`config.mk`:
```
export PLATFORM = ihp-sg13g2
export DESIGN_NAME = irq_ctrl
export DESIGN_NICKNAME = d
export VERILOG_FILES = /design/src/rtl/irq_ctrl_pkg.sv /design/src/rtl/irq_ctrl_src.sv /design/src/rtl/irq_ctrl.sv
export SDC_FILE = /design/constraint.sdc
export NUM_CORES = 1
export LEC_CHECK = 0
export BUFFER_PORTS_ARGS = -buffer_cell sg13g2_buf_1
export CORE_MARGIN = 18
export CORE_UTILIZATION = 46
export CTS_CLUSTER_DIAMETER = 120
export CTS_CLUSTER_SIZE = 7
export DETAILED_ROUTE_END_ITERATION = 10
export PLACE_DENSITY = 0.75
export SLEW_MARGIN = 40
export SYNTH_ARGS = -nofsm -noshare
export SYNTH_HDL_FRONTEND = slang
export SYNTH_HIERARCHICAL = 1
export SYNTH_SLANG_ARGS = --single-unit
```
`constraint.sdc`:
```
create_clock -name clk -period 1.1 [get_ports clk]
set_input_delay 0.165 -clock clk [delete_from_list [all_inputs] [get_ports clk]]
set_output_delay 0.165 -clock clk [all_outputs]
set_load 0.02 [all_outputs]
```
`src/rtl/irq_ctrl_pkg.sv`:
```
// Shared constants for the interrupt controller: register offsets,
// synchroniser depth and the byte-lane expansion helper.
package irq_ctrl_pkg;

  localparam logic [2:0] REG_PENDING  = 3'd0;
  localparam logic [2:0] REG_ENABLE   = 3'd1;
  localparam logic [2:0] REG_MODE     = 3'd2;
  localparam logic [2:0] REG_POLARITY = 3'd3;
  localparam logic [2:0] REG_RAW      = 3'd4;
  localparam logic [2:0] REG_SWSET    = 3'd5;

  localparam int SYNC_STAGES = 2;

  // Expand the four byte strobes into a 32-bit bit mask.
  function automatic logic [31:0] lane_mask(input logic [3:0] strb);
    lane_mask = {{8{strb[3]}}, {8{strb[2]}}, {8{strb[1]}}, {8{strb[0]}}};
  endfunction

endpackage

```
`src/rtl/irq_ctrl_src.sv`:
```
// One interrupt source: synchroniser, polarity, edge/level detect and
// the pending bit with clear/software-set inputs.
module irq_ctrl_src
  import irq_ctrl_pkg::*;
(
  input  logic clk,
  input  logic reset,
  input  logic src,
  input  logic polarity,
  input  logic mode,
  input  logic clr,
  input  logic swset,
  output logic raw,
  output logic pending
);

  logic [SYNC_STAGES-1:0] sync_p0;
  logic                   s_d_p1;
  logic                   set;

  // Synchroniser chain for the asynchronous source.
  always_ff @(posedge clk) begin
    if (reset) sync_p0 <= '0;
    else       sync_p0 <= {sync_p0[SYNC_STAGES-2:0], src};
  end

  // ---- stage boundary: synchronised, polarity-adjusted level ----
  assign raw = sync_p0[SYNC_STAGES-1] ^ polarity;

  // Previous value of the adjusted level, for rising-edge detection.
  always_ff @(posedge clk) begin
    if (reset) s_d_p1 <= 1'b0;
    else       s_d_p1 <= raw;
  end

  // Edge mode pulses once per asserting edge; level mode follows the level.
  always_comb begin
    set = raw;
    if (mode) set = raw & ~s_d_p1;
  end

  // ---- stage boundary: pending latch; a set always wins over a clear ----
  always_ff @(posedge clk) begin
    if (reset) pending <= 1'b0;
    else       pending <= (pending & ~clr) | set | swset;
  end

endmodule

```
`src/rtl/irq_ctrl.sv`:
```
// Memory-mapped interrupt controller feeding the picorv32 irq vector.
// Single-wait-state bus slave; one ready pulse per access.
module irq_ctrl
  import irq_ctrl_pkg::*;
#(
  parameter int NUM_SRC  = 8,
  parameter int IRQ_BASE = 5
) (
  input  logic               clk,
  input  logic               reset,
  input  logic               valid,
  output logic               ready,
  input  logic [3:0]         wstrb,
  input  logic [31:0]        addr,
  input  logic [31:0]        wdata,
  output logic [31:0]        rdata,
  input  logic [NUM_SRC-1:0] src,
  output logic [31:0]        irq
);

  localparam logic [0:0] ST_IDLE = 1'b0;
  localparam logic [0:0] ST_ACK  = 1'b1;

  logic [0:0]         state;
  logic [NUM_SRC-1:0] enable_r;
  logic [NUM_SRC-1:0] mode_r;
  logic [NUM_SRC-1:0] polarity_r;
  logic [NUM_SRC-1:0] pending;
  logic [NUM_SRC-1:0] raw;
  logic [NUM_SRC-1:0] clr;
  logic [NUM_SRC-1:0] swset;
  logic [NUM_SRC-1:0] irq_p1;
  logic [NUM_SRC-1:0] wmask;
  logic [NUM_SRC-1:0] wbits;
  logic [31:0]        wmask_full;
  logic [31:0]        rd_val;
  logic [2:0]         reg_sel;
  logic               access;
  logic               wr;
  logic               unused_bits;

  function automatic logic [31:0] zext(input logic [NUM_SRC-1:0] v);
    zext = {{(32-NUM_SRC){1'b0}}, v};
  endfunction

  // An access is taken only from IDLE; the ACK cycle never re-acknowledges.
  assign access      = (state == ST_IDLE) && valid && !reset;
  assign wr          = access && (wstrb != 4'b0000);
  assign reg_sel     = addr[4:2];
  assign wmask_full  = lane_mask(wstrb);
  assign wmask       = wmask_full[NUM_SRC-1:0];
  assign wbits       = wdata[NUM_SRC-1:0] & wmask;
  assign ready       = (state == ST_ACK);
  assign unused_bits = ^{addr[31:5], addr[1:0], wdata[31:NUM_SRC], wmask_full[31:NUM_SRC]};

  // One-cycle clear/set strobes to the pending bits, aligned to the ack edge.
  always_comb begin
    clr   = '0;
    swset = '0;
    if (wr && reg_sel == REG_PENDING) clr   = wbits;
    if (wr && reg_sel == REG_SWSET)   swset = wbits;
  end

  // Read multiplexer; unmapped offsets and SWSET read as zero.
  always_comb begin
    rd_val = '0;
    case (reg_sel)
      REG_PENDING:  rd_val = zext(pending);
      REG_ENABLE:   rd_val = zext(enable_r);
      REG_MODE:     rd_val = zext(mode_r);
      REG_POLARITY: rd_val = zext(polarity_r);
      REG_RAW:      rd_val = zext(raw);
      default:      rd_val = '0;
    endcase
  end

  // Bus handshake state and captured read data.
  always_ff @(posedge clk) begin
    if (reset) begin
      state <= ST_IDLE;
      rdata <= '0;
    end else if (access) begin
      state <= ST_ACK;
      rdata <= rd_val;
    end else begin
      state <= ST_IDLE;
      rdata <= '0;
    end
  end

  // Configuration registers with per-byte-lane writes.
  always_ff @(posedge clk) begin
    if (reset) begin
      enable_r   <= '0;
      mode_r     <= '0;
      polarity_r <= '0;
    end else if (wr) begin
      case (reg_sel)
        REG_ENABLE:   enable_r   <= (enable_r & ~wmask) | wbits;
        REG_MODE:     mode_r     <= (mode_r & ~wmask) | wbits;
        REG_POLARITY: polarity_r <= (polarity_r & ~wmask) | wbits;
        default:      ;
      endcase
    end
  end

  for (genvar i = 0; i < NUM_SRC; i++) begin : g_src
    irq_ctrl_src u_src (
      .clk      (clk),
      .reset    (reset),
      .src      (src[i]),
      .polarity (polarity_r[i]),
      .mode     (mode_r[i]),
      .clr      (clr[i]),
      .swset    (swset[i]),
      .raw      (raw[i]),
      .pending  (pending[i])
    );
  end

  // ---- stage boundary: registered irq output ----
  always_ff @(posedge clk) begin
    if (reset) irq_p1 <= '0;
    else       irq_p1 <= pending & enable_r;
  end

  // Place the masked pending bits at IRQ_BASE; all other bits stay zero.
  always_comb begin
    irq = '0;
    irq[IRQ_BASE +: NUM_SRC] = irq_p1;
  end

endmodule

```
==> summary.md, run 1 <==
| Metric | Value |
|---|---|
| Post-synthesis sequential area ratio | `55.63%` |
| Vias in the first global route | `around 2,700` |
| RSZ-0062 raised after global routing | `yes` |
| Detailed placement HPWL | `about 8700 um` |
| Slew @ Worst Pin | `0.1928 ns` |
| Hold Violations, Final | `0` |
| Status | `finished, violations left` |
| DR pass1 iterations | `4` |
| Maximum VDD drop | `6.463 mV` |
| CP max FO | `8` |
| Drt initial violations | `142` |
| Largest net degree at the start of global routing | `17` |
| Critical Path RT | `1.31 ns` |
| Fin crit share | `slightly below 100%` |
| Routability cong. | `between 0.5 and 0.6` |
| Max Root-Sink Buffers | `2` |
| PortBufs | `39` |
| Die Width | `~150 um` |
| Clock Latency Late Sink | `between 0.3 and 0.4 ns` |
| GRT Total Usage | `6.912%` |
| # fillers | `~720` |
| Via density | `4.850` |
| Slew headroom | `92.31%` |
| Ant. Diodes | `0` |
| Final Skew | `0.006186 ns` |
| # Max-Cap Violations | `0` |
| Multi-input gate area | `between 0.002 and 0.0025 mm^2` |
| Wire per inst | `approximately 21 um` |
| Total Wirelength | `11,550 um` |
| Row cnt | `31` |
| Antenna violations before repair | `0` |
| Clock sink count | `73` |
| Remaining antenna violation count | `0` |
| Netlist Area Pre-Place | `0.006428 mm^2` |
| DRC viols | `0` |
| Yosys cell types | `30` |
| Well tap count | `0` |
| Arr. time, crit path | `approximately 1.3 ns` |
| Htree depth | `4` |
| Clock-pin slew of the registers on the worst-case setup and hold paths | `~0.04 ns` |
| Share of cells above drive strength 1 | `a little over 7%` |
| GRT Residual Overflow | `0` |
| Max-fanout violation count | `1` |
| Fin. max-slew vios | `0` |
| Layout area overhead | `26.42%` |
| Root buffer cell | `buf_4` |
| Setup TNS | `0 ns` |
| Die H | `~150 um` |
| Cells after synthesis | `362` |
| Placed Cells | `500` |
| Final core occ | `between 50 and 60%` |
| Yosys warnings | `11` |
| Initial Util | `around 47%` |
| Placeable Area | `approximately 0.014 mm^2` |
| Cell Area, Placed | `about 0.0075 mm^2` |
| Fin area | `between 0.008 and 0.009 mm^2` |
| Failing checks | `max-fanout violations` |
| Period minus WS final | `about 1.1 ns` |
| Post-synthesis register bit count | `73` |
| Mean post-synth cell area | `approximately 18 um^2` |
| Crit path launch type | `flop` |
| Global-route wire length before repair | `approximately 18,000 um` |
| Pwr Density | `around 730 mW/mm^2` |
| Leakage Power | `395.7 nW` |
| TritonCTS Buffers | `17` |
| Max frequency | `0.9185 GHz` |
| Post-layout net count | `between 600 and 700` |
| Min-delay worst type | `primary input to flop` |
| Die area | `between 0.02 and 0.025 mm^2` |
| CP endpoint kind | `flop` |
| CTS tree | `done` |
| # IOs | `approximately 140` |
| Fin cells | `about 540` |
| Routed via count | `around 2,600` |
| FF+latch area | `0.003578 mm^2` |
| WS Path Type | `flop to flop` |
| Count of final setup violators | `0` |
| Final Power | `5.953 mW` |
Yosys cell counts:
| cell type | n | area (um^2) |
|---|---|---|
| or2_1 | 7 | 63.50 |
| tiehi | 9 | 65.32 |
| and2_1 | 23 | 208.7 |
| mux2_1 | 24 | 435.5 |
| or4_1 | 1 | 14.52 |
| nand3b_1 | 1 | 12.70 |
| buf_1 | 54 | 391.9 |
| buf_4 | 1 | 14.52 |
| inv_4 | 1 | 10.89 |
| nor2b_2 | 3 | 38.10 |
| a21oi_1 | 15 | 136.1 |
| o21ai_1 | 6 | 54.43 |
| nor2b_1 | 48 | 435.5 |
| and3_1 | 8 | 101.6 |
| inv_1 | 11 | 59.88 |
| nand4_1 | 3 | 32.66 |
| buf_2 | 2 | 18.14 |
| buf_8 | 2 | 47.17 |
| nand3_1 | 1 | 9.072 |
| nand2_1 | 26 | 188.7 |
| nor4_2 | 1 | 21.77 |
| inv_2 | 1 | 7.258 |
| dfrbpq_1 | 73 | 3576 |
| nor3_2 | 2 | 32.66 |
| xor2_1 | 8 | 116.1 |
| a221oi_1 | 10 | 145.2 |
| nor2_1 | 9 | 65.32 |
| tielo | 1 | 7.258 |
| a22oi_1 | 10 | 108.5 |
| nand2b_1 | 1 | 9.072 |
sequential cells by signal (all words and copies together) (netlist names):
register / count
enable_r: 8
g_src.u_src/pending: 8
g_src.u_src/s_d_p1: 8
g_src.u_src/sync_p0: 16
mode_r: 8
polarity_r: 8
rdata: 8
irq_p1: 8
ready: 1
cell families after synthesis:
group | share of synthesized area [%]
AOI/OAI and AO/OA | 6.910
xor gates and xnor gates | 1.806
buffers and inverters | 8.553
DFF | 55.63
muxes | 6.774
other | 1.129
and+or+nand+nor | 19.19
cell type report:
type                    count  area share (%)
clock buffers              25           5.537
clock inverters             7          0.4689
inverters                  13           1.005
multi-input cells         207           27.44
flip-flops and latches     73           44.03
tie cells                 121           10.81
repair buffers             95           10.72
worst paths after layout:
| check | from | end | slack (ns) | cells past startpoint |
|---|---|---|---|---|
| setup / recovery | ready | g_src[6].u_src/pending | 0.01 | 8 |
| hold / removal | wdata[3] | polarity_r[3] | 0.05 | 3 |
| setup reg to reg | ready | g_src[6].u_src/pending | 0.01 | 8 |
| hold reg to reg | g_src[4].u_src/sync_p0[0] | g_src[4].u_src/sync_p0[1] | 0.26 | 1 |
placed cells by master, fill, tap and decap left out, types with 2 or more instances in the layout:
cell	netlist	routed
inv_2	1	3
dlygate4sd3_1	0	8
buf_8	2	21
o21ai_1	6	6
buf_2	2	3
nor2b_2	3	3
buf_4	1	4
tielo	1	48
or2_1	7	7
tiehi	9	73
a21oi_1	15	15
mux2_1	24	24
buf_1	54	84
nor2_1	9	9
inv_1	11	16
xor2_1	8	8
nor3_2	2	2
and3_1	8	8
and2_1	23	23
a22oi_1	10	10
nor2b_1	48	48
a221oi_1	10	10
dfrbpq_1	73	72
nand2_1	26	26
nand4_1	3	3
repair_timing:
action	4_1_cts	5_1_grt
hold buffers	8	0
setup endpoints to repair	0	8
endpoints found under the hold margin	8	0
setup buffers	0	1
gates resized for setup	0	2
where the power goes:
part           internal (mW)  switching (mW)
sequential              3.66          0.0180
clock                   1.20           0.735
combinational          0.125           0.219
total                   4.98           0.972
routing by layer:
| layer | GRT usage (%) | routed length [um] | vias to the layer above |
|---|---|---|---|
| Metal5 | 0 | 0 | - |
| Metal3 | 10.33 | 5033 | 60 |
| Metal2 | 18.10 | 6176 | 1130 |
| Metal4 | 0.1742 | 339 | 0 |
| Metal1 | - | - | 1434 |
through the flow:
stage,worst slack [ns],hold WS [ns]
floorplan,0.004563,0.2178
global placement,-0.03931,0.2474
detailed placement,-0.06415,0.2494
CTS,0.02658,0.02810
global route,-0.06089,0.03260
finish,0.01126,0.04542
critical path, stage by stage (launching register included):
cell      delay (ns)
dfrbpq_2        0.18
inv_2           0.04
nand4_1         0.16
buf_1           0.14
nor3_2          0.12
buf_8           0.12
and2_1          0.09
a221oi_1        0.04
nor2_1          0.07
Power figures use the tool's default switching activity.
==> run 2: changes to the inputs <==
==> constraint.sdc (replaced) <==
create_clock -name clk -period 1.1 [get_ports clk]
set_input_delay 0.055 -clock clk [delete_from_list [all_inputs] [get_ports clk]]
set_output_delay 0.055 -clock clk [all_outputs]
set_load 0.02 [all_outputs]
==> summary.md, run 2 (synthesis results as in run 1) <==
| Metric | Value |
|---|---|
| Placeable Area | `0.01378 mm^2 (unchanged)` |
| DR pass1 iterations | `4 (unchanged)` |
| Die area | `0.02378 mm^2 (unchanged)` |
| WS Path Type | `primary input to flop` |
| PortBufs | `39 (unchanged)` |
| Remaining antenna violation count | `0 (unchanged)` |
| Worst-case reg-to-reg path depth | `8 (unchanged)` |
| Final Skew | `0.006899 ns (+0.0007132 ns)` |
| Most frequent cells in the layout | `tiehi (73), dfrbpq_1 (72), buf_1 (64)` |
| Min-delay worst type | `primary input to flop` |
| CTS tree | `done` |
| Vias in the first global route | `2,746 (+3.5%)` |
| Via density | `4.837 (-0.27%)` |
| Max-fanout violation count | `1 (unchanged)` |
| Count of final setup violators | `0 (unchanged)` |
| Routed via count | `2,554 (-2.7%)` |
| Setup crit end | `g_src[2].u_src/pending` |
| Routability cong. | `0.5255 (-8.6%)` |
| Reg-to-reg setup timing slack | `0.02 ns (about the same)` |
| Hold Path Origin | `reset` |
| # Max-Cap Violations | `0 (unchanged)` |
| Slew headroom | `91.87% (-0.44 points)` |
| Critical Path RT | `1.32 ns (about the same)` |
| Most flop-heavy register | `g_src.u_src/sync_p0` |
| Die H | `154.2 um (unchanged)` |
| Drt initial violations | `125 (-12%)` |
| Clock Latency Late Sink | `0.34 ns (about the same)` |
| Reg-to-reg critical path startpoint | `ready` |
| Global-route wire length before repair | `18,670 um (+4.1%)` |
| Fin area | `0.008083 mm^2 (-0.54%)` |
| Cell Area, Placed | `0.007348 mm^2 (-2.0%)` |
| Fin. max-slew vios | `0 (unchanged)` |
| Commonest non-fill, non-tap cell in the layout | `tiehi` |
| Largest net degree at the start of global routing | `17 (unchanged)` |
| Hold depth | `4 (+1)` |
| Clock-pin slew of the registers on the worst-case setup and hold paths | `0.03 ns (about the same)` |
| Slew @ Worst Pin | `0.2038 ns (+0.01103 ns)` |
| Layout area overhead | `25.74%` |
| Row cnt | `31 (unchanged)` |
| Detailed placement HPWL | `8736 um (about the same)` |
| Pwr Density | `724.8 mW/mm^2 (-1.1%)` |
| Share of cells above drive strength 1 | `6.818% (-0.39 points)` |
| # fillers | `726 (+0.97%)` |
| Clock sink count | `73 (unchanged)` |
| # IOs | `144 (unchanged)` |
| Htree depth | `4 (unchanged)` |
| Ant. Diodes | `0 (unchanged)` |
| GRT Residual Overflow | `0 (unchanged)` |
| Leakage Power | `399.6 nW (+0.99%)` |
| Final core occ | `58.66% (-0.32 points)` |
| Wire per inst | `22.14 um (+3.7%)` |
| Arr. time, crit path | `1.31 ns (about the same)` |
| CP endpoint kind | `flop` |
| GRT Total Usage | `7.169% (+0.26 points)` |
| Crit path launch type | `primary input` |
| Well tap count | `0 (unchanged)` |
| Initial Util | `46.65% (unchanged)` |
| WHS | `0.01110 ns (-0.03433 ns)` |
| Maximum VDD drop | `7.283 mV (+13%)` |
| Fin crit share | `99.06% (about the same)` |
| Period minus WS final | `1.090 ns (+0.0008616 ns)` |
| Root buffer cell | `buf_4` |
| Failing checks | `max-fanout violations` |
| Largest register FFs | `16 (unchanged)` |
| Total Wirelength | `11,690 um (+1.2%)` |
| Die Width | `154.2 um (unchanged)` |
| Max frequency | `0.9178 GHz (about the same)` |
| Antenna violations before repair | `0 (unchanged)` |
| Hold Violations, Final | `0 (unchanged)` |
| Post-layout net count | `602 (-0.82%)` |
| Max Root-Sink Buffers | `2 (unchanged)` |
| Status | `finished, violations left` |
| TritonCTS Buffers | `17 (unchanged)` |
| R2R Path End | `g_src[2].u_src/pending` |
| DRC viols | `0 (unchanged)` |
| Setup crit start | `valid` |
| CP max FO | `8 (unchanged)` |
| RSZ-0062 raised after global routing | `yes` |
[run 2: changes by cell type in the layout (fill, tap and decap cells not counted), sizes merged]
cell,previous run,this run
buf,112,90
dlygate4sd3,8,17
[run 2: layout make-up]
class                   instances  area (um^2)  share of cell area (%)
repair buffers                 90        883.6                   10.93
multi-input cells             207         2230                   27.59
flip-flops and latches         73         3578                   44.26
clock buffers                  17        391.9                   4.848
tie cells                     121        878.2                   10.86
inverters                      13        83.46                   1.033
clock inverters                 7        38.10                  0.4714
[run 2: worst min-delay path by stage]
| stage | end | slack (ns) |
|---|---|---|
| final | ready | 0.01 |
| after global routing | ready | 0.03 |
| after global placement | g_src[5].u_src/sync_p0[0] | 0.20 |
| after floorplan | g_src[0].u_src/s_d_p1 | 0.11 |
| after CTS | ready | 0.007 |
| after detailed placement | g_src[5].u_src/sync_p0[0] | 0.20 |
[run 2: report_power, final]
part	switching, mW	total [mW]	internal [mW]
clock	0.714	1.83	1.12
combinational	0.218	0.350	0.132
sequential	0.0183	3.68	3.66
total	0.951	5.86	4.91
[run 2: what timing repair did]
item,CTS,global route
setup buffers,0,3
resized for setup,0,2
hold buffers,17,0
setup endpoints to repair,0,8
hold endpoints to repair,27,0
[run 2: stage by stage]
| step | power, mW | std cells | setup TNS, ns | worst slack [ns] |
|---|---|---|---|---|
| final | 5.858 | 528 | 0 | 0.01039 |
| after CTS | 5.878 | 525 | 0 | 0.01080 |
| after detailed placement | 4.011 | 484 | 0 | 0.03418 |
| after global routing | 6.055 | 528 | -0.3017 | -0.07451 |
| after global placement | 4.005 | 484 | 0 | 0.04913 |
| after floorplan | 3.956 | 473 | 0 | 0.01338 |
[run 2: critical path: stages]
cell and delay (ns):
dlygate4sd3_1 0.34, buf_1 0.12, nand4_1 0.20, nor3_2 0.14, buf_8 0.12, and2_1 0.10
inv_2 0.03, a221oi_1 0.14, nor2_1 0.06
[run 2: per-layer routing]
layer / track usage [%] / wire, um / vias up
Metal5: 0 / 0 / -
Metal2: 18.30 / 5887 / 1085
Metal1: - / - / 1404
Metal4: 0.2130 / 453 / 0
Metal3: 11.06 / 5349 / 65
==> run 3: changes to the inputs <==
--- a/config.mk
+++ b/config.mk
@@ -6,12 +6,14 @@
 export NUM_CORES = 1
 export LEC_CHECK = 0
 export BUFFER_PORTS_ARGS = -buffer_cell sg13g2_buf_1
+export CELL_PAD_IN_SITES_DETAIL_PLACEMENT = 1
+export CELL_PAD_IN_SITES_GLOBAL_PLACEMENT = 1
 export CORE_MARGIN = 18
-export CORE_UTILIZATION = 46
+export CORE_UTILIZATION = 35
 export CTS_CLUSTER_DIAMETER = 120
 export CTS_CLUSTER_SIZE = 7
 export DETAILED_ROUTE_END_ITERATION = 10
-export PLACE_DENSITY = 0.75
+export PLACE_DENSITY = 0.74
 export SLEW_MARGIN = 40
 export SYNTH_ARGS = -nofsm -noshare
 export SYNTH_HDL_FRONTEND = slang
==> summary.md, run 3 (synthesis results as in run 1) <==
| Metric | Value |
|---|---|
| Crit path launch type | `flop` |
| Failing checks | `max-fanout violations, negative setup slack` |
| Vias in the first global route | `2,881 (+4.9%)` |
| Initial Util | `36.02% (-11 points)` |
| Reg-to-reg setup timing slack | `-0.02 ns (-0.04 ns)` |
| CP max FO | `8 (unchanged)` |
| Most flop-heavy register | `g_src.u_src/sync_p0` |
| Largest net degree at the start of global routing | `17 (unchanged)` |
| Commonest non-fill, non-tap cell in the layout | `buf_1` |
| Post-layout net count | `610 (+1.3%)` |
| Die area | `0.02942 mm^2 (+24%)` |
| GRT Total Usage | `6.446% (-0.72 points)` |
| Antenna violations before repair | `0 (unchanged)` |
| Worst-case reg-to-reg path depth | `8 (unchanged)` |
| Leakage Power | `587.6 nW (+47%)` |
| Max Root-Sink Buffers | `2 (unchanged)` |
| TritonCTS Buffers | `17 (unchanged)` |
| Die H | `171.5 um (+11%)` |
| Global-route wire length before repair | `20,660 um (+11%)` |
| Min-delay worst type | `primary input to flop` |
| RSZ-0062 raised after global routing | `yes` |
| Period minus WS final | `1.120 ns (+0.02989 ns)` |
| Final Skew | `0.01022 ns (+0.003325 ns)` |
| Setup WS pre-CTS | `-0.1127 ns (-0.1469 ns)` |
| Ant. Diodes | `0 (unchanged)` |
| Fin cells | `544 (+3.0%)` |
| Htree depth | `4 (unchanged)` |
| Well tap count | `0 (unchanged)` |
| Fin. max-slew vios | `0 (unchanged)` |
| WS Path Type | `flop to flop` |
| Arr. time, crit path | `1.33 ns (+0.02 ns)` |
| Die Width | `171.5 um (+11%)` |
| CP endpoint kind | `flop` |
| Via density | `4.840 (about the same)` |
| Routed via count | `2,633 (+3.1%)` |
| Drt initial violations | `132 (+5.6%)` |
| Hold Violations, Final | `0 (unchanged)` |
| GRT Residual Overflow | `0 (unchanged)` |
| Slew headroom | `90.61% (-1.3 points)` |
| # Max-Cap Violations | `0 (unchanged)` |
| Fin crit share | `101.8% (+2.7 points)` |
| Detailed placement HPWL | `10,220 um (+17%)` |
| Clock sink count | `73 (unchanged)` |
| Fin area | `0.008208 mm^2 (+1.5%)` |
| Cell Area, Placed | `0.007441 mm^2 (+1.3%)` |
| Wire per inst | `24.67 um (+11%)` |
| Clock-pin slew of the registers on the worst-case setup and hold paths | `0.04 ns (about the same)` |
| # IOs | `144 (unchanged)` |
| Share of cells above drive strength 1 | `6.801% (-0.017 points)` |
| Row cnt | `35 (+13%)` |
| Status | `finished, violations left` |
| Pwr Density | `733.8 mW/mm^2 (+1.2%)` |
| Remaining antenna violation count | `0 (unchanged)` |
| Critical Path RT | `1.31 ns (about the same)` |
| Clock Latency Late Sink | `0.34 ns (about the same)` |
| Final Power | `6.023 mW (+2.8%)` |
| Largest register FFs | `16 (unchanged)` |
| CTS tree | `done` |
| Layout area overhead | `27.69%` |
| Setup ws final | `-0.01950 ns (-0.02989 ns)` |
| # fillers | `1,249 (+72%)` |
| Total Wirelength | `13,420 um (+15%)` |
| Placed Cells | `494 (+2.1%)` |
| Setup TNS | `-0.01950 ns (-0.01950 ns)` |
| Placeable Area | `0.01784 mm^2 (+29%)` |
| DR pass1 iterations | `4 (unchanged)` |
| Slew @ Worst Pin | `0.2355 ns (+0.03168 ns)` |
| Max-fanout violation count | `1 (unchanged)` |
| Hold depth | `4 (unchanged)` |
| DRC viols | `0 (unchanged)` |
| Maximum VDD drop | `10.03 mV (+38%)` |
| Root buffer cell | `buf_4` |
| Routability cong. | `0.5449 (+3.7%)` |
| Count of final setup violators | `1 (+1)` |
| Most frequent cells in the layout | `buf_1 (80), tiehi (73), dfrbpq_1 (72)` |
| PortBufs | `39 (unchanged)` |
| Max frequency | `0.8933 GHz (-2.7%)` |
[run 3: cell types whose count changed in the layout (fill, tap and decap cells not counted), sizes merged]
cell / delta
buf: +17
dlygate4sd3: -1
[run 3: cell type report]
type | count | area (um^2) | share of cell area (%)
clock buffer | 25 | 450.0 | 5.482
clock inverter | 7 | 38.10 | 0.4642
inverter | 13 | 79.83 | 0.9726
multi-input combinational | 207 | 2230 | 27.17
sequential | 73 | 3578 | 43.59
tie | 121 | 878.2 | 10.70
timing repair buffer | 98 | 954.4 | 11.63
[run 3: worst max-delay path, cell delays in order (launching register included)]
cell and delay (ns):
dfrbpq_2 0.19, inv_2 0.03, nand4_1 0.15, nor3_2 0.13, buf_8 0.12, and2_1 0.10, inv_2 0.03, a221oi_1 0.16
nor2_1 0.08
[run 3: stage by stage]
stage	hold slack [ns]	util, %
final	0.05306	46.00
after CTS	0.02775	45.95
after global routing	0.01604	46.00
after floorplan	0.1078	-
after global placement	0.2022	41.70
after detailed placement	0.2049	41.70
[run 3: what timing repair did]
item | CTS | global route
setup endpoints to repair | 1 | 17
setup buffers | 1 | 1
hold buffers | 16 | 0
hold endpoints to repair | 25 | 0
pin swaps | 3 | 3
gates resized for setup | 1 | 1
[run 3: final timing paths]
path,startpoint,endpoint
worst min register to register,g_src[7].u_src/sync_p0[0],g_src[7].u_src/sync_p0[1]
worst max register to register,ready,g_src[5].u_src/pending
worst min-delay path,wdata[5],g_src[5].u_src/pending
worst max-delay path,ready,g_src[5].u_src/pending
[run 3: metal layers]
metal   track usage (%)  share of wire, %  vias to the layer above  wire length, um
Metal1                -                 -                     1439                -
Metal2            16.37                55                     1158             7413
Metal5                0                 0                        -                0
Metal3            10.10                44                       36             5888
Metal4                0              0.88                        0              118
[run 3: power breakdown]
| group | switching [mW] | internal (mW) | total, mW |
|---|---|---|---|
| logic | 0.231 | 0.136 | 0.368 |
| clock network | 0.780 | 1.20 | 1.98 |
| registers | 0.0188 | 3.66 | 3.68 |
